The PDK used here is IHP SG13G2 with a modified .lib file: the timing, capacitance and power values were changed, while the .lef, .gds and wire RC files are unchanged. All results below are for the modified .lib, and differ from what the original PDK gives.

### config.mk
export PLATFORM = ihp-sg13g2
export DESIGN_NAME = router_modport
export DESIGN_NICKNAME = d
export VERILOG_FILES = /design/src/rtl/router_pkg.sv /design/src/rtl/dst_fifo_ram.sv /design/src/rtl/router_modport.sv
export SDC_FILE = /design/constraint.sdc
export NUM_CORES = 1
export LEC_CHECK = 0
export BUFFER_PORTS_ARGS = -buffer_cell sg13g2_buf_2
export CORE_UTILIZATION = 25
export CTS_CLUSTER_DIAMETER = 50
export DETAILED_ROUTE_END_ITERATION = 12
export LIB_FILES = /design/modified/sg13g2_stdcell_typ_1p20V_25C.lib
export PLACE_DENSITY = 0.44
export SLEW_MARGIN = 20
export SYNTH_ARGS = -nofsm -noshare
export SYNTH_HDL_FRONTEND = slang
export SYNTH_HIERARCHICAL = 1
export SYNTH_SLANG_ARGS = --single-unit
### constraint.sdc
create_clock -name clock -period 3 [get_ports clock]
set_input_delay 0.15 -clock clock [delete_from_list [all_inputs] [get_ports clock]]
set_output_delay 0.15 -clock clock [all_outputs]
set_load 0.05 [all_outputs]
### src/rtl/router_pkg.sv
// Shared defaults and types for the router destination port.
// The optional timeout flush is enabled by defining SOFT_RST_TIMEOUT_EN.
package router_pkg;

    localparam int unsigned WIDTH   = 8;
    localparam int unsigned DEPTH   = 16;
    localparam int unsigned ADDR_W  = $clog2(DEPTH);
    localparam int unsigned TIMEOUT = 30;

    // One buffered byte plus its packet-header tag.
    typedef struct packed {
        logic             hdr;
        logic [WIDTH-1:0] data;
    } fifo_entry_t;

    // Elaboration-time helper for parameter sanity checks.
    function automatic bit is_pow2(input int unsigned v);
        return (v != 0) && ((v & (v - 1)) == 0);
    endfunction

endpackage

### src/rtl/dst_fifo_ram.sv
// Storage array for the destination FIFO: one synchronous write port,
// one asynchronous read port. No reset; contents are qualified by the pointers.
module dst_fifo_ram #(
    parameter int unsigned DEPTH   = 16,
    parameter int unsigned ADDR_W  = $clog2(DEPTH),
    parameter type         entry_t = router_pkg::fifo_entry_t
) (
    input  logic              clock,
    input  logic              wr_en,
    input  logic [ADDR_W-1:0] wr_addr,
    input  entry_t            wr_data,
    input  logic [ADDR_W-1:0] rd_addr,
    output entry_t            rd_data
);
    import router_pkg::*;

    entry_t mem [DEPTH];

    // Write the addressed entry on the clock edge.
    always_ff @(posedge clock) begin
        if (wr_en) begin
            mem[wr_addr] <= wr_data;
        end
    end

    assign rd_data = mem[rd_addr];

endmodule

### src/rtl/router_modport.sv
// Destination-side output port of the packet router: buffers bytes from the
// router core and hands them to one consumer over vld_out/read_enb/data_out.
// Define SOFT_RST_TIMEOUT_EN to flush the FIFO when vld_out goes unserviced
// for TIMEOUT consecutive cycles; otherwise soft_reset is tied low.
module router_modport #(
    parameter int unsigned WIDTH   = router_pkg::WIDTH,
    parameter int unsigned DEPTH   = router_pkg::DEPTH,
    parameter int unsigned TIMEOUT = router_pkg::TIMEOUT
) (
    input  logic             clock,
    input  logic             reset,
    input  logic             write_enb,
    input  logic [WIDTH-1:0] data_in,
    input  logic             lfd_state,
    input  logic             read_enb,
    output logic [WIDTH-1:0] data_out,
    output logic             vld_out,
    output logic             full,
    output logic             empty,
    output logic             soft_reset
);
    import router_pkg::*;

    localparam int unsigned AW = $clog2(DEPTH);

    typedef struct packed {
        logic             hdr;
        logic [WIDTH-1:0] data;
    } entry_t;

    if (!is_pow2(DEPTH) || DEPTH < 2) begin : g_bad_depth
        $error("router_modport: DEPTH must be a power of two >= 2");
    end
    if (TIMEOUT < 2) begin : g_bad_timeout
        $error("router_modport: TIMEOUT must be >= 2");
    end

    // Pointers carry one extra MSB as a wrap flag to separate full from empty.
    logic [AW:0]      wr_ptr_q, wr_ptr_d;
    logic [AW:0]      rd_ptr_q, rd_ptr_d;
    logic [WIDTH-1:0] data_out_q, data_out_d;
    logic             do_wr, do_rd, flush;
    entry_t           wr_entry, rd_entry;
    logic             unused_hdr;

    assign empty    = (wr_ptr_q == rd_ptr_q);
    assign full     = (wr_ptr_q[AW] != rd_ptr_q[AW]) &&
                      (wr_ptr_q[AW-1:0] == rd_ptr_q[AW-1:0]);
    assign vld_out  = !empty;
    assign data_out = data_out_q;

    assign wr_entry   = '{hdr: lfd_state, data: data_in};
    // The header tag is kept in storage for the core; the consumer only sees the byte.
    assign unused_hdr = rd_entry.hdr;

`ifdef SOFT_RST_TIMEOUT_EN
    localparam int unsigned      CNT_W   = $clog2(TIMEOUT + 1);
    localparam logic [CNT_W-1:0] CntLast = CNT_W'(TIMEOUT - 1);

    logic [CNT_W-1:0] cnt_q, cnt_d;

    // Count consecutive unserviced cycles; fire on the one that would reach TIMEOUT.
    always_comb begin
        flush = vld_out && !read_enb && (cnt_q == CntLast);
        cnt_d = cnt_q;
        if (empty || read_enb || flush) begin
            cnt_d = '0;
        end else begin
            cnt_d = cnt_q + CNT_W'(1);
        end
    end

    // Timeout counter register.
    always_ff @(posedge clock) begin
        if (reset) begin
            cnt_q <= '0;
        end else begin
            cnt_q <= cnt_d;
        end
    end

    assign soft_reset = flush;
`else
    assign flush      = 1'b0;
    assign soft_reset = 1'b0;
`endif

    // Pointer and output-byte next state; a flush overrides both ports.
    always_comb begin
        do_wr      = write_enb && !full && !flush;
        do_rd      = read_enb && !empty && !flush;
        wr_ptr_d   = wr_ptr_q;
        rd_ptr_d   = rd_ptr_q;
        data_out_d = data_out_q;
        if (flush) begin
            wr_ptr_d = '0;
            rd_ptr_d = '0;
        end else begin
            if (do_wr) begin
                wr_ptr_d = wr_ptr_q + (AW+1)'(1);
            end
            if (do_rd) begin
                rd_ptr_d   = rd_ptr_q + (AW+1)'(1);
                data_out_d = rd_entry.data;
            end
        end
    end

    // Pointer and registered output-byte state.
    always_ff @(posedge clock) begin
        if (reset) begin
            wr_ptr_q   <= '0;
            rd_ptr_q   <= '0;
            data_out_q <= '0;
        end else begin
            wr_ptr_q   <= wr_ptr_d;
            rd_ptr_q   <= rd_ptr_d;
            data_out_q <= data_out_d;
        end
    end

    dst_fifo_ram #(
        .DEPTH   (DEPTH),
        .ADDR_W  (AW),
        .entry_t (entry_t)
    ) u_ram (
        .clock   (clock),
        .wr_en   (do_wr),
        .wr_addr (wr_ptr_q[AW-1:0]),
        .wr_data (wr_entry),
        .rd_addr (rd_ptr_q[AW-1:0]),
        .rd_data (rd_entry)
    );

endmodule

### ihp-sg13g2_excerpts/config.mk
# From ihp-sg13g2/config.mk (excerpt)
# The design's config.mk overrides what is set with ?=.
export DONT_USE_CELLS += \
sg13g2_lgcp_1 \
sg13g2_sighold \
sg13g2_slgcp_1 \
sg13g2_dfrbp_2
export MIN_ROUTING_LAYER    ?= Metal2
export MAX_ROUTING_LAYER    ?= Metal5
### ihp-sg13g2_excerpts/tech.lef
# From ihp-sg13g2/lef/sg13g2_tech.lef (excerpt)
LAYER Metal1
  TYPE ROUTING ;
  DIRECTION HORIZONTAL ;
  PITCH 0.42 ;
  WIDTH 0.16 ;
END Metal1
LAYER Metal2
  TYPE ROUTING ;
  DIRECTION VERTICAL ;
  PITCH 0.48 ;
  WIDTH 0.20 ;
END Metal2
LAYER Metal3
  TYPE ROUTING ;
  DIRECTION HORIZONTAL ;
  PITCH 0.42 ;
  WIDTH 0.20 ;
END Metal3
LAYER Metal4
  TYPE ROUTING ;
  DIRECTION VERTICAL ;
  PITCH 0.48 ;
  WIDTH 0.20 ;
END Metal4
LAYER Metal5
  TYPE ROUTING ;
  DIRECTION HORIZONTAL ;
  PITCH 0.42 ;
  WIDTH 0.20 ;
END Metal5
# From ihp-sg13g2/lef/sg13g2_stdcell.lef (excerpt)
SITE CoreSite
  CLASS CORE ;
  SIZE 0.48 BY 3.78 ;
END CoreSite
### ihp-sg13g2_excerpts/setRC.tcl
# From ihp-sg13g2/setRC.tcl (excerpt)
# kohm/um and pF/um, for estimates until the routed wires are extracted.
set_layer_rc -layer Metal2 -resistance 2.53519E-03 -capacitance 1.69121E-04
set_layer_rc -layer Metal3 -resistance 1.54329E-03 -capacitance 1.82832E-04
set_layer_rc -layer Metal4 -resistance 6.31424E-04 -capacitance 1.66454E-04
set_layer_rc -layer Metal5 -resistance 6.84051E-04 -capacitance 8.57431E-05
set_wire_rc -signal -resistance 2.07259E-03 -capacitance 1.73072E-04
set_wire_rc -clock -resistance 2.48603E-03 -capacitance 1.44812E-04
### ihp-sg13g2_excerpts/modified/cells.lib
/* modified .lib: these are not the original PDK's values */
/* An excerpt, not the whole library; the values are the modified ones that the flow read. Cells:
   for some kinds of gate, the type with the most instances after synthesis (run 1). Some cells of
   the worst setup path after layout (run 1) are included. Some of that path's arcs have their delay
   table, with only the index points near the path's slews and loads. Where several tables fit an
   arc's edges, the slowest sets its delay; tables that set no delay on this path are left out. The
   other tables are samples, cut to their first index points. Everything else is left out. */
/* /design/modified/sg13g2_stdcell_typ_1p20V_25C.lib (modified) */
library (sg13g2_stdcell_typ_1p20V_25C) {
  delay_model : table_lookup;
  capacitive_load_unit (1,pf);
  leakage_power_unit : "1pW";
  time_unit : "1ns";
  voltage_unit : "1V";
  input_threshold_pct_fall : 50;
  input_threshold_pct_rise : 50;
  nom_voltage : 1.2;
  output_threshold_pct_fall : 50;
  output_threshold_pct_rise : 50;
  slew_lower_threshold_pct_fall : 20;
  slew_lower_threshold_pct_rise : 20;
  slew_upper_threshold_pct_fall : 80;
  slew_upper_threshold_pct_rise : 80;
  power_lut_template (POWER_7x7ds1) {
    variable_1 : input_transition_time;
    variable_2 : total_output_net_capacitance;
  }
  lu_table_template (TIMING_DELAY_7x7ds1) {
    variable_1 : input_net_transition;
    variable_2 : total_output_net_capacitance;
  }
  power_lut_template (passive_POWER_7x1ds1) {
    variable_1 : input_transition_time;
  }
  cell (sg13g2_a21oi_1) {
    area : 9.072;
    pin (Y) {
      direction : "output";
      function : "!((A1*A2)+B1)";
      max_capacitance : 0.3;
      timing () {
        related_pin : "A2";
        timing_sense : negative_unate;
        timing_type : combinational;
        cell_rise (TIMING_DELAY_7x7ds1) {
          index_1 ("0.0186, 0.0966, 0.174");
          index_2 ("0.0234, 0.039");
          values ( \
            "0.177128, 0.262958", \
            "0.208655, 0.294619", \
            "0.235102, 0.321893" \
          );
        }
      }
    }
    pin (A1) {
      direction : "input";
      capacitance : 0.00310434;
    }
    pin (A2) {
      direction : "input";
      capacitance : 0.00314097;
    }
    pin (B1) {
      direction : "input";
      capacitance : 0.00296464;
    }
  }
  cell (sg13g2_a22oi_1) {
    area : 10.8486;
    cell_leakage_power : 97.2055;
    pin (Y) {
      direction : "output";
      function : "!((A1*A2)+(B1*B2))";
      max_capacitance : 0.3;
    }
    pin (A1) {
      direction : "input";
      capacitance : 0.00319672;
    }
    pin (A2) {
      direction : "input";
      capacitance : 0.00318856;
    }
    pin (B1) {
      direction : "input";
      capacitance : 0.00312901;
    }
    pin (B2) {
      direction : "input";
      capacitance : 0.00310585;
    }
  }
  cell (sg13g2_and4_1) {
    area : 14.5152;
    cell_leakage_power : 135.199;
    pin (X) {
      direction : "output";
      function : "(A*B*C*D)";
      max_capacitance : 0.3;
      timing () {
        related_pin : "D";
        timing_sense : positive_unate;
        timing_type : combinational;
        cell_fall (TIMING_DELAY_7x7ds1) {
          index_1 ("0.0966, 0.174, 0.3294");
          index_2 ("0.0234, 0.039, 0.0648");
          values ( \
            "0.121217, 0.145813, 0.185712", \
            "0.14167, 0.166236, 0.206225", \
            "0.172513, 0.197123, 0.237032" \
          );
        }
      }
    }
    pin (A) {
      direction : "input";
      capacitance : 0.00284372;
    }
    pin (B) {
      direction : "input";
      capacitance : 0.00299495;
    }
    pin (C) {
      direction : "input";
      capacitance : 0.00298943;
    }
    pin (D) {
      direction : "input";
      capacitance : 0.00299898;
    }
  }
  cell (sg13g2_buf_1) {
    area : 7.2576;
    cell_leakage_power : 103.698;
    pin (X) {
      direction : "output";
      function : "A";
      max_capacitance : 0.3;
      timing () {
        related_pin : "A";
        timing_sense : positive_unate;
        timing_type : combinational;
        cell_rise (TIMING_DELAY_7x7ds1) {
          index_1 ("0.0186, 0.0966, 0.174");
          index_2 ("0.001, 0.0234, 0.039");
          values ( \
            "0.0462218, 0.107243, 0.147769", \
            "0.0771661, 0.138782, 0.179374", \
            "0.0965228, 0.158824, 0.199339" \
          );
        }
      }
    }
    pin (A) {
      direction : "input";
      capacitance : 0.00219549;
    }
  }
  cell (sg13g2_dfrbpq_1) {
    area : 48.9888;
    cell_leakage_power : 515.621;
    pin (Q) {
      direction : "output";
      function : "IQ";
      max_capacitance : 0.3;
      timing () {
        related_pin : "CLK";
        timing_sense : non_unate;
        timing_type : rising_edge;
        cell_rise (TIMING_DELAY_7x7ds1) {
          index_1 ("0.0186, 0.0966");
          index_2 ("0.039, 0.0648, 0.108");
          values ( \
            "0.325793, 0.414193, 0.561229", \
            "0.372855, 0.460815, 0.607948" \
          );
        }
      }
    }
    pin (CLK) {
      direction : "input";
      capacitance : 0.00301895;
      internal_power () {
        rise_power (passive_POWER_7x1ds1) {
          index_1 ("0.0186, 0.0966");
          values ( \
            "0.0079537, 0.00767556" \
          );
        }
      }
    }
    pin (D) {
      direction : "input";
      capacitance : 0.00154739;
    }
    pin (RESET_B) {
      direction : "input";
      capacitance : 0.00554446;
    }
    ff (IQ,IQN) {
      clear : "RESET_B'";
      clocked_on : "CLK";
      next_state : "D";
    }
  }
  cell (sg13g2_inv_1) {
    area : 5.4432;
    cell_leakage_power : 83.1642;
    pin (Y) {
      direction : "output";
      function : "!(A)";
      max_capacitance : 0.3;
      timing () {
        related_pin : "A";
        timing_sense : negative_unate;
        timing_type : combinational;
        cell_rise (TIMING_DELAY_7x7ds1) {
          index_1 ("0.0186, 0.0966, 0.174");
          index_2 ("0.001, 0.0234, 0.039");
          values ( \
            "0.0172743, 0.0713134, 0.107635", \
            "0.0334601, 0.106998, 0.144767", \
            "0.0415458, 0.135265, 0.177439" \
          );
        }
      }
    }
    pin (A) {
      direction : "input";
      capacitance : 0.00332624;
    }
  }
  cell (sg13g2_mux2_1) {
    area : 18.144;
    cell_leakage_power : 201.998;
    pin (X) {
      direction : "output";
      function : "(!S*A0)+(S*A1)";
      max_capacitance : 0.3;
      timing () {
        related_pin : "S";
        timing_sense : negative_unate;
        timing_type : combinational;
        when : "(A0 * !A1)";
        cell_fall (TIMING_DELAY_7x7ds1) {
          index_1 ("0.174, 0.3294, 0.6408");
          index_2 ("0.001, 0.0234");
          values ( \
            "0.191333, 0.256561", \
            "0.221544, 0.286865", \
            "0.265733, 0.331078" \
          );
        }
      }
      internal_power () {
        related_pin : "S";
        rise_power (POWER_7x7ds1) {
          index_1 ("0.0186, 0.0966");
          index_2 ("0.001, 0.0234, 0.039");
          values ( \
            "0.00780602, 0.00813334, 0.00815699", \
            "0.00772747, 0.00803819, 0.00808841" \
          );
        }
      }
    }
    pin (A0) {
      direction : "input";
      capacitance : 0.00278055;
    }
    pin (A1) {
      direction : "input";
      capacitance : 0.00288461;
    }
    pin (S) {
      direction : "input";
      capacitance : 0.00505031;
    }
  }
  cell (sg13g2_nand2_1) {
    area : 7.2576;
    cell_leakage_power : 88.5577;
    pin (Y) {
      direction : "output";
      function : "!(A*B)";
      max_capacitance : 0.3;
    }
    pin (A) {
      direction : "input";
      capacitance : 0.00334768;
    }
    pin (B) {
      direction : "input";
      capacitance : 0.00345462;
    }
  }
  cell (sg13g2_nand3b_1) {
    area : 12.7008;
    pin (Y) {
      direction : "output";
      function : "!(!A_N*B*C)";
      max_capacitance : 0.3;
      timing () {
        related_pin : "C";
        timing_sense : negative_unate;
        timing_type : combinational;
        cell_fall (TIMING_DELAY_7x7ds1) {
          index_1 ("0.174, 0.3294, 0.6408");
          index_2 ("0.001, 0.0234");
          values ( \
            "0.0784861, 0.194832", \
            "0.096444, 0.229364", \
            "0.120157, 0.286789" \
          );
        }
      }
    }
    pin (A_N) {
      direction : "input";
      capacitance : 0.00257817;
    }
    pin (B) {
      direction : "input";
      capacitance : 0.00344878;
    }
    pin (C) {
      direction : "input";
      capacitance : 0.00346821;
    }
  }
  cell (sg13g2_nor2_1) {
    area : 7.2576;
    pin (Y) {
      direction : "output";
      function : "!(A+B)";
      max_capacitance : 0.3;
      timing () {
        related_pin : "B";
        timing_sense : negative_unate;
        timing_type : combinational;
        cell_rise (TIMING_DELAY_7x7ds1) {
          index_1 ("0.0186, 0.0966, 0.174, 0.3294");
          index_2 ("0.0648, 0.108");
          values ( \
            "0.28839, 0.464651", \
            "0.313932, 0.49049", \
            "0.338411, 0.514923", \
            "0.38996, 0.566895" \
          );
        }
      }
    }
    pin (A) {
      direction : "input";
      capacitance : 0.00304068;
    }
    pin (B) {
      direction : "input";
      capacitance : 0.00291906;
    }
  }
  cell (sg13g2_nor2b_1) {
    area : 9.072;
    cell_leakage_power : 113.324;
    pin (Y) {
      direction : "output";
      function : "!(A+!B_N)";
      max_capacitance : 0.3;
      internal_power () {
        related_pin : "B_N";
        rise_power (POWER_7x7ds1) {
          index_1 ("0.0186, 0.0966, 0.174");
          index_2 ("0.001, 0.0234, 0.039");
          values ( \
            "0.00449682, 0.0046692, 0.00465689", \
            "0.00439413, 0.00461478, 0.00471133", \
            "0.00435976, 0.00456243, 0.00456946" \
          );
        }
      }
    }
    pin (A) {
      direction : "input";
      capacitance : 0.00292348;
    }
    pin (B_N) {
      direction : "input";
      capacitance : 0.00226593;
    }
  }
  cell (sg13g2_o21ai_1) {
    area : 9.072;
    cell_leakage_power : 132.972;
    pin (Y) {
      direction : "output";
      function : "!((A1+A2)*B1)";
      max_capacitance : 0.3;
      timing () {
        related_pin : "A1";
        timing_sense : negative_unate;
        timing_type : combinational;
        cell_rise (TIMING_DELAY_7x7ds1) {
          index_1 ("0.0186, 0.0966");
          index_2 ("0.001, 0.0234");
          values ( \
            "0.0541416, 0.181138", \
            "0.0772321, 0.207386" \
          );
        }
      }
    }
    pin (A1) {
      direction : "input";
      capacitance : 0.00370871;
    }
    pin (A2) {
      direction : "input";
      capacitance : 0.00367466;
    }
    pin (B1) {
      direction : "input";
      capacitance : 0.00353059;
    }
  }
  cell (sg13g2_tiehi) {
    area : 7.2576;
    cell_leakage_power : 48.7755;
    pin (L_HI) {
      direction : "output";
      function : "1";
    }
  }
  cell (sg13g2_xnor2_1) {
    area : 14.5152;
    cell_leakage_power : 151.918;
    pin (Y) {
      direction : "output";
      function : "!(A^B)";
      max_capacitance : 0.3;
      timing () {
        related_pin : "B";
        timing_sense : non_unate;
        timing_type : combinational;
        cell_fall (TIMING_DELAY_7x7ds1) {
          index_1 ("0.174, 0.3294, 0.6408");
          index_2 ("0.001, 0.0234, 0.039");
          values ( \
            "0.090822, 0.223103, 0.297111", \
            "0.113035, 0.279072, 0.362123", \
            "0.139075, 0.365847, 0.468226" \
          );
        }
      }
    }
    pin (A) {
      direction : "input";
      capacitance : 0.00809538;
    }
    pin (B) {
      direction : "input";
      capacitance : 0.00732717;
    }
  }
}
Results with the modified .lib:
* Word level (Yosys, flattened, before mapping)
Memories as Yosys holds them, arrays and structs flattened. A register that Yosys moved wholly into a read port is not among the register bits.
Index checks and enable logic that the tools add are counted.
** Storage, ports and cells
- Flip-flop bits (word level) :: 10
- Bits in latches :: 0
- Memory bits (writable) :: 144
- Memory bits (read-only) :: 0
- Input port bits :: 13
- Memories :: 1
** Memories
- u_ram.mem :: depth 16, width 9, rd ports 1, clocked after Yosys merged registers in 1, wr ports 1, line dst_fifo_ram.sv:17 : entry_t mem [DEPTH];
** Cells by class
- Add/sub/neg operators :: 2
- $mul :: 0
- Div/mod/pow operators :: 0
- $lt $le $gt $ge :: 0
- Equal/unequal tests :: 3
- Shift operators :: 0
- Multiplexer cells :: 2
- Bitwise gates (word level) :: 0
- Reductions and logical operators :: 5
** Operators with widths (number)
- adder 5 x 1 -> 5 bit (second input constant) :: 2
- == test 5 bit :: 1
- == test 4 bit :: 1
- logical AND 1 bit :: 3
- logical NOT 1 bit :: 2
- two-way mux 1 bit :: 2
- != test 1 bit :: 1

* Depth between registers and ports, before layout
Gate-level depths: netlist (run 1).
- Depth after elaboration :: 6
- Depth in mapped cells :: 9
- Depth with buffers taken out :: 6

* Modules after synthesis
The synthesis (run 1) kept the hierarchy.
** Modules (own cells, without submodules)
- dst_fifo_ram :: times used 1, cells each 427, area each 12322.7 um2
- router_modport :: times used 1, cells each 127, area each 2028.5 um2

* Worst setup path before layout (run 1)
OpenSTA, ideal clock, no wires.
- Kind :: register to register
- From :: register wr_ptr_q[1]
- To :: memory u_ram/mem[10][0] in the netlist's numbering
- Library setup time :: 152 ps
- Arrival time :: 1248 ps
- Data required time :: 2848 ps
- Path slack :: 1600 ps
- Stages on the path, launching flop included :: 10
- Buffers on the path :: 3
- Cell sequence :: dfrbpq_1 > buf_8 > xnor2_1 > and4_1 > buf_2 > a21oi_1 > nand3b_1 > nor2_1 > buf_8 > mux2_2
** Between the ends
- Word-level cells in the longest chain between the ends :: 6
** Ends and longest elaborated chain
- start, declared :: line router_modport.sv:39 : logic [AW:0] wr_ptr_q, wr_ptr_d;
- start signal, assigned :: line router_modport.sv:116 : wr_ptr_q <= wr_ptr_d;
- == test 4 bit :: line router_modport.sv:48 : (wr_ptr_q[AW-1:0] == rd_ptr_q[AW-1:0]);
- logical AND 1 bit :: line router_modport.sv:47 : assign full = (wr_ptr_q[AW] != rd_ptr_q[AW]) &&
- logical NOT 1 bit :: line router_modport.sv:90 : do_wr = write_enb && !full && !flush;
- logical AND 1 bit :: line router_modport.sv:90
- net do_wr :: line router_modport.sv:42 : logic do_wr, do_rd, flush;
- two-way mux 1 bit :: line dst_fifo_ram.sv:21 : if (wr_en) begin
- two-way mux 1 bit (implied by the code) :: line dst_fifo_ram.sv:22 : mem[wr_addr] <= wr_data;
- end, declared :: line dst_fifo_ram.sv:17
The timed path passes the listed nets, and every way through them passes these cells.

* Worst setup path after layout (run 1)
- From :: register rd_ptr_q[0]
- To :: memory u_ram/mem[9][2] in the netlist's numbering
** Between the ends
- Word-level cells in the longest chain between the ends :: 6
** Ends and longest elaborated chain
- start, declared :: line router_modport.sv:40 : logic [AW:0] rd_ptr_q, rd_ptr_d;
- start signal, assigned :: line router_modport.sv:117 : rd_ptr_q <= rd_ptr_d;
- == test 4 bit :: line router_modport.sv:48
- logical AND 1 bit :: line router_modport.sv:47
- logical NOT 1 bit :: line router_modport.sv:90
- logical AND 1 bit :: line router_modport.sv:90
- net do_wr :: line router_modport.sv:42
- two-way mux 1 bit :: line dst_fifo_ram.sv:21
- two-way mux 1 bit (implied by the code) :: line dst_fifo_ram.sv:22
The timed path passes the listed nets, and every way through them passes these cells.

* The excerpt's cells in the synthesized netlist (run 1)
** Cells by type
- dfrbpq_1 :: number 162, area 7936.2 um2
- mux2_1 :: number 140, area 2540.2 um2
- buf_1 :: number 27, area 196.0 um2
- nor2b_1 :: number 24, area 217.7 um2
- nor2_1 :: number 20, area 145.2 um2
- a22oi_1 :: number 18, area 195.3 um2
- nand2_1 :: number 16, area 116.1 um2
- o21ai_1 :: number 6, area 54.4 um2
- inv_1 :: number 6, area 32.7 um2
- xnor2_1 :: number 5, area 72.6 um2
- a21oi_1 :: number 3, area 27.2 um2
- nand3b_1 :: number 2, area 25.4 um2
- tiehi :: number 2, area 14.5 um2
- and4_1 :: number 1, area 14.5 um2
- other types (15) :: number 122, area 2763.3 um2
- total :: number 554, area 14351.2 um2

* Worst setup path after layout (run 1), arc by arc
Loads are pin plus wire capacitance. Wire resistance can move a delay away from a plain table lookup.
** Launch
- Kind :: register to register
- Clock arrival at the launching flip-flop :: 0.3355 ns
** Arcs
- dfrbpq_1 :: arc CLK->Q, transitions rise->rise, wire delay to the input 0.0000 ns, input slew 0.0254 ns, load 0.0790 pF, arc delay 0.4648 ns, arrival at the output 0.8003 ns
- xnor2_1 :: arc B->Y, transitions rise->fall, wire delay to the input 0.0014 ns, input slew 0.3970 ns, load 0.0077 pF, arc delay 0.1720 ns, arrival at the output 0.9737 ns
- and4_1 :: arc D->X, transitions fall->fall, wire delay to the input 0.0000 ns, input slew 0.1076 ns, load 0.0421 pF, arc delay 0.1534 ns, arrival at the output 1.1271 ns
- a21oi_1 :: arc A2->Y, transitions fall->rise, wire delay to the input 0.0001 ns, input slew 0.0947 ns, load 0.0310 pF, arc delay 0.2496 ns, arrival at the output 1.3768 ns
- nand3b_1 :: arc C->Y, transitions rise->fall, wire delay to the input 0.0004 ns, input slew 0.2700 ns, load 0.0224 pF, arc delay 0.2101 ns, arrival at the output 1.5873 ns
- nor2_1 :: arc B->Y, transitions fall->rise, wire delay to the input 0.0004 ns, input slew 0.1738 ns, load 0.0916 pF, arc delay 0.4466 ns, arrival at the output 2.0343 ns
- mux2_1 :: arc S->X, transitions rise->fall, wire delay to the input 0.0020 ns, input slew 0.5354 ns, load 0.0051 pF, arc delay 0.2627 ns, arrival at the output 2.2990 ns
** At the end point
- Arrival time :: 2.2991 ns
- Data required time :: 3.1831 ns
- Path slack :: 0.8840 ns

Results with the modified .lib:
==> metrics.csv, run 1 <==
metric,value,unit
GRT Metal2 Usage,0.109,
Metal3 global-route usage,0.0824,
Die Height,264,µm
area of placed instances,13800,µm²
Final Slew Violations,0,
Setup crit end kind,flip-flop,
WL final,23.9,mm
largest buffer count on any clock path,3,
Nets,731,
DRT antenna net count,0,
CTS buffer count,49,
Layout area overhead,17.8,%
"Max FO, Critical Path",8,
endpoints failing setup,0,
GP Congestion,0.448,
fin crit share,0.705,
FP Rows,60,
Wirelength per Cell,32.8,µm
DP HPWL,16.6,mm
IO Pins,25,
DRT Metal2 WL,12.5,mm
unrepaired setup endpoints after global routing,false,
Final Hold Vio Count,0,
type of origin of the critical path,flip-flop,
worst slew pin tran,535,ps
DRC Markers,0,
clk slew on worst S/H paths,30,ps
# H-tree levels,5,
ant diodes,0,
routed wl Metal3,11.4,mm
gr ovfl total,0,
number of global-route vias before repair,4841,
Final Cell Area,15400,µm²
drt first pass iters,4,
footprint of the multi-input gates,5060,µm²
total track usage,0.0474,
synthesized instance count,513,
Slew HR,0.786,
clk_skew,6.89,ps
global-route wire length before repair,36.3,mm
CP required,3180,ps
FMAX,473,MHz
LEAKAGE,2.00,µW
initial DRC count,139,
worst min path class,in -> reg,
final cell count without fillers,730,
Max Cap Viol,0,
CP arrival,2300,ps
# resized after CTS,0,
YS warnings,4,
Syn Std Cell Area,13100,µm²
setup_tns,0,ps
share of layout cells above drive strength 1,0.125,
total number of vias,4258,
Starting Density,0.253,
# clock sinks,146,
CTS tree,built,
core area,51700,µm²
Vias/cell,5.83,
run status,"finished, violations left",
antenna violations before repair,0,
Fillers,3341,
die area,69500,µm²
Final Util,0.298,
global route hottest layer,Metal2,
number of buffers added on ports,22,
Metal4 Use GR,0,
# Taps,0,
clk root buf,buf_8,
Die W,264,µm
critical path type,reg -> reg,
clock network latency to the later pin of the worst-skew pair,340,ps
largest net degree at the start of global routing,17,
pre-CTS WS,897,ps
register area,7150,µm²
Period minus WS final,2120,ps
Metal4 wire length,52,µm
largest vdd supply drop,0.00379,V
Synth Area per Inst,25.5,µm²
failing checks,fanout limit,
final worst slack,884,ps
Cells after DPL,666,
max-fanout violation count,1,
PwrDens,362,nW/µm²
-- registers in the layout, indices dropped and copies added (netlist names) --
signal	count
u_ram/mem	128
data_out	8
rd_ptr_q	5
wr_ptr_q	5
-- worst paths after layout --
check / start / to / slack [ps] / cells past startpoint
worst max-delay path: rd_ptr_q[0] / u_ram/mem[9][2] / 880 / 6
worst min-delay path: data_in[0] / u_ram/mem[10][0] / 40 / 2
worst max register to register: rd_ptr_q[0] / u_ram/mem[9][2] / 880 / 6
worst min register to register: u_ram/mem[7][3] / u_ram/mem[7][3] / 360 / 1
-- stage by stage --
step | hold WS, ps | power, µW
detailed placement | 358 | 3610
CTS | 16.5 | 5650
global placement | 356 | 3600
global route | 17.6 | 5840
finish | 37.8 | 5580
floorplan | 346 | 3310
-- power by group --
group / total, µW / internal, µW / switching (µW)
Combinational: 1270 / 631 / 640
Sequential: 2310 / 2190 / 122
Clock: 2000 / 1290 / 709
-- layout make-up --
class / instances / area share
tie: 147 / 0.0692
sequential: 146 / 0.464
timing repair buffer: 65 / 0.0338
multi-input combinational: 303 / 0.328
clock buffer: 49 / 0.0976
inverter: 6 / 0.00212
clock inverter: 14 / 0.00494
-- metal layers --
layer,share of wire,vias up
Metal4,0.0022,0
Metal2,0.52,1958
Metal1,-,2288
Metal3,0.48,12
Metal5,0,-
-- critical path, cell delays in order, from the launching register on --
cell and delay [ps]:
dfrbpq_1 460, xnor2_1 170, and4_1 150, a21oi_1 250, nand3b_1 210, nor2_1 450, mux2_1 260
-- cells in the final DEF, fill, tap and decap left out, types with 15 or more instances in the layout --
master	n
buf_16	16
mux2_2	16
buf_8	33
buf_1	42
nor2b_1	24
buf_2	22
nand2_1	15
tiehi	146
inv_1	20
mux4_1	32
mux2_1	126
dfrbpq_1	146
nor2_1	20
a22oi_1	16
-- what timing repair did --
item / CTS / global route
hold endpoints to repair: 1 / 0
endpoints found under the setup margin: 0 / 0
hold buffers: 1 / 0
setup buffers: 0 / 0
(Power assumes the default switching activity.)
==> inputs of run 2 (changes only) <==
- clock period: 3 -> 2 ns (I/O delays scaled with it)
Results with the modified .lib:
==> run 2 against run 1 <==
  * The flow still finishes with violations (fanout limit)
  * Die area is the same
  * Routed wire length down 1.2%
  * First-iteration DRC count down 12%
  * Non-clock buffer count up 19
  * Sequential share of layout area decreased by 0.73 points
  * Sequential power increased by 50%
==> metrics.csv, run 2 (synthesis gave the netlist of run 1 again) <==
metric,value,unit
Metal3 global-route usage,0.0810,
setup_tns,0,ps
largest vdd supply drop,0.00412,V
Wirelength per Cell,31.6,µm
initial DRC count,122,
ant diodes,0,
# Taps,0,
max-fanout violation count,1,
largest buffer count on any clock path,3,
reg2reg path depth,7,
GP Congestion,0.446,
WL final,23.6,mm
"critical path, cell by cell",xnor2_1 -> and4_1 -> a21oi_1 -> nand3b_1 -> nor3_2 -> buf_2 -> mux2_1,
# H-tree levels,5,
Nets,750,
unrepaired setup endpoints after global routing,false,
number of global-route vias before repair,4939,
Die Height,264,µm
Final Cell Area,15700,µm²
endpoints failing setup,0,
drt first pass iters,4,
DP HPWL,16.7,mm
gr ovfl total,0,
clk root buf,buf_8,
failing checks,fanout limit,
Die W,264,µm
Worst Hold Slack,46.8,ps
global route hottest layer,Metal2,
fin crit share,0.803,
FMAX,623,MHz
clk_skew,4.75,ps
total track usage,0.0468,
FP Rows,60,
beginning of the worst hold path,reset,
hold depth,3,
Critical Path Source,rd_ptr_q[0],
final cell count without fillers,749,
max incr delay on CP,350,ps
CP required,2180,ps
run status,"finished, violations left",
largest net degree at the start of global routing,17,
core area,51700,µm²
LEAKAGE,1.99,µW
worst reg2reg startpoint,rd_ptr_q[0],
type of origin of the critical path,flip-flop,
worst min path class,in -> reg,
CP arrival,1790,ps
Slew HR,0.834,
Metal4 Use GR,0.00130,
PwrDens,536,nW/µm²
Vias/cell,5.85,
Critical-path top delay cell,dfrbpq_1,
register name with the most flops,u_ram/mem,
Layout area overhead,19.7,%
Starting Density,0.253,
antenna violations before repair,0,
critical path type,reg -> reg,
share of layout cells above drive strength 1,0.148,
area of placed instances,14000,µm²
total number of vias,4378,
Final Slew Violations,0,
"Max FO, Critical Path",8,
Max Cap Viol,0,
DRC Markers,0,
IO Pins,25,
Setup crit end kind,flip-flop,
DRT antenna net count,0,
r2r setup slk,390,ps
GRT Metal2 Usage,0.107,
Final Hold Vio Count,0,
Final Util,0.303,
Cells after DPL,680,
die area,69500,µm²
number of buffers added on ports,22,
Worst R2R End,u_ram/mem[1][2],
max FFs per register,128,
clk slew on worst S/H paths,20,ps
CTS buffer count,49,
Period minus WS final,1610,ps
hold endpoint,wr_ptr_q[4],
clock network latency to the later pin of the worst-skew pair,340,ps
CTS tree,built,
# clock sinks,146,
most frequent cells in the layout,"dfrbpq_1, tiehi, mux2_1",
postcts setup bufs,0,
global-route wire length before repair,36.1,mm
worst slew pin tran,417,ps
## run 2: changes by cell type in the layout (fill, tap and decap cells not counted), sizes merged
cell | previous run | this run
dlygate4sd3 | 1 | 6
buf | 113 | 127
## run 2: area by class of cell
cell class,instances,area (µm²)
Sequential cell,146,7150
Fill cell,3350,36100
Clock inverter,14,76.2
Tie cell,147,1070
Inverter,6,32.7
Clock buffer,49,1500
Timing Repair Buffer,84,766
Multi-Input combinational cell,303,5060
## run 2: timing repair
item                       CTS  global route
hold buffers                 6             0
gates resized for setup      0             0
hold endpoints to repair    15             0
setup endpoints to repair    0             0
## run 2: how the worst max path moves through the flow
stage,endpoint,slack (ps),cells past startpoint
2_1_floorplan,u_ram/mem[10][0],600,9
5_1_grt,u_ram/mem[2][6],210,7
6_report,u_ram/mem[1][2],390,7
3_5_place_dp,u_ram/mem[9][1],360,7
4_1_cts,u_ram/mem[2][6],340,7
3_3_place_gp,data_out[7],350,6
## run 2: worst max-delay path: cells and delay by family, from the launching register on
kind | cells | cell delay (ps)
AO/OA/AOI/OAI | 1 | 200
AND/OR/NAND/NOR | 3 | 370
XOR/XNOR | 1 | 150
buffers and inverters | 1 | 180
multiplexers | 1 | 200
flip-flops | 1 | 350
## run 2: stage by stage
step                setup slack, ps  power (µW)
detailed placement              358        5440
global placement                349        5420
CTS                             342        8490
finish                          394        8380
floorplan                       603        4960
global route                    212        8790
## run 2: power by group
group | switching (µW) | internal, µW
sequential | 174 | 3280
clock | 1070 | 1940
combinational | 957 | 967
total | 2200 | 6190
## run 2: metal layers
layer   share of wire  vias to the layer above  wire (µm)
Metal5              0                        -          0
Metal3           0.47                       55      11100
Metal1              -                     2318          -
Metal2           0.51                     2005      12200
Metal4          0.015                        0        362
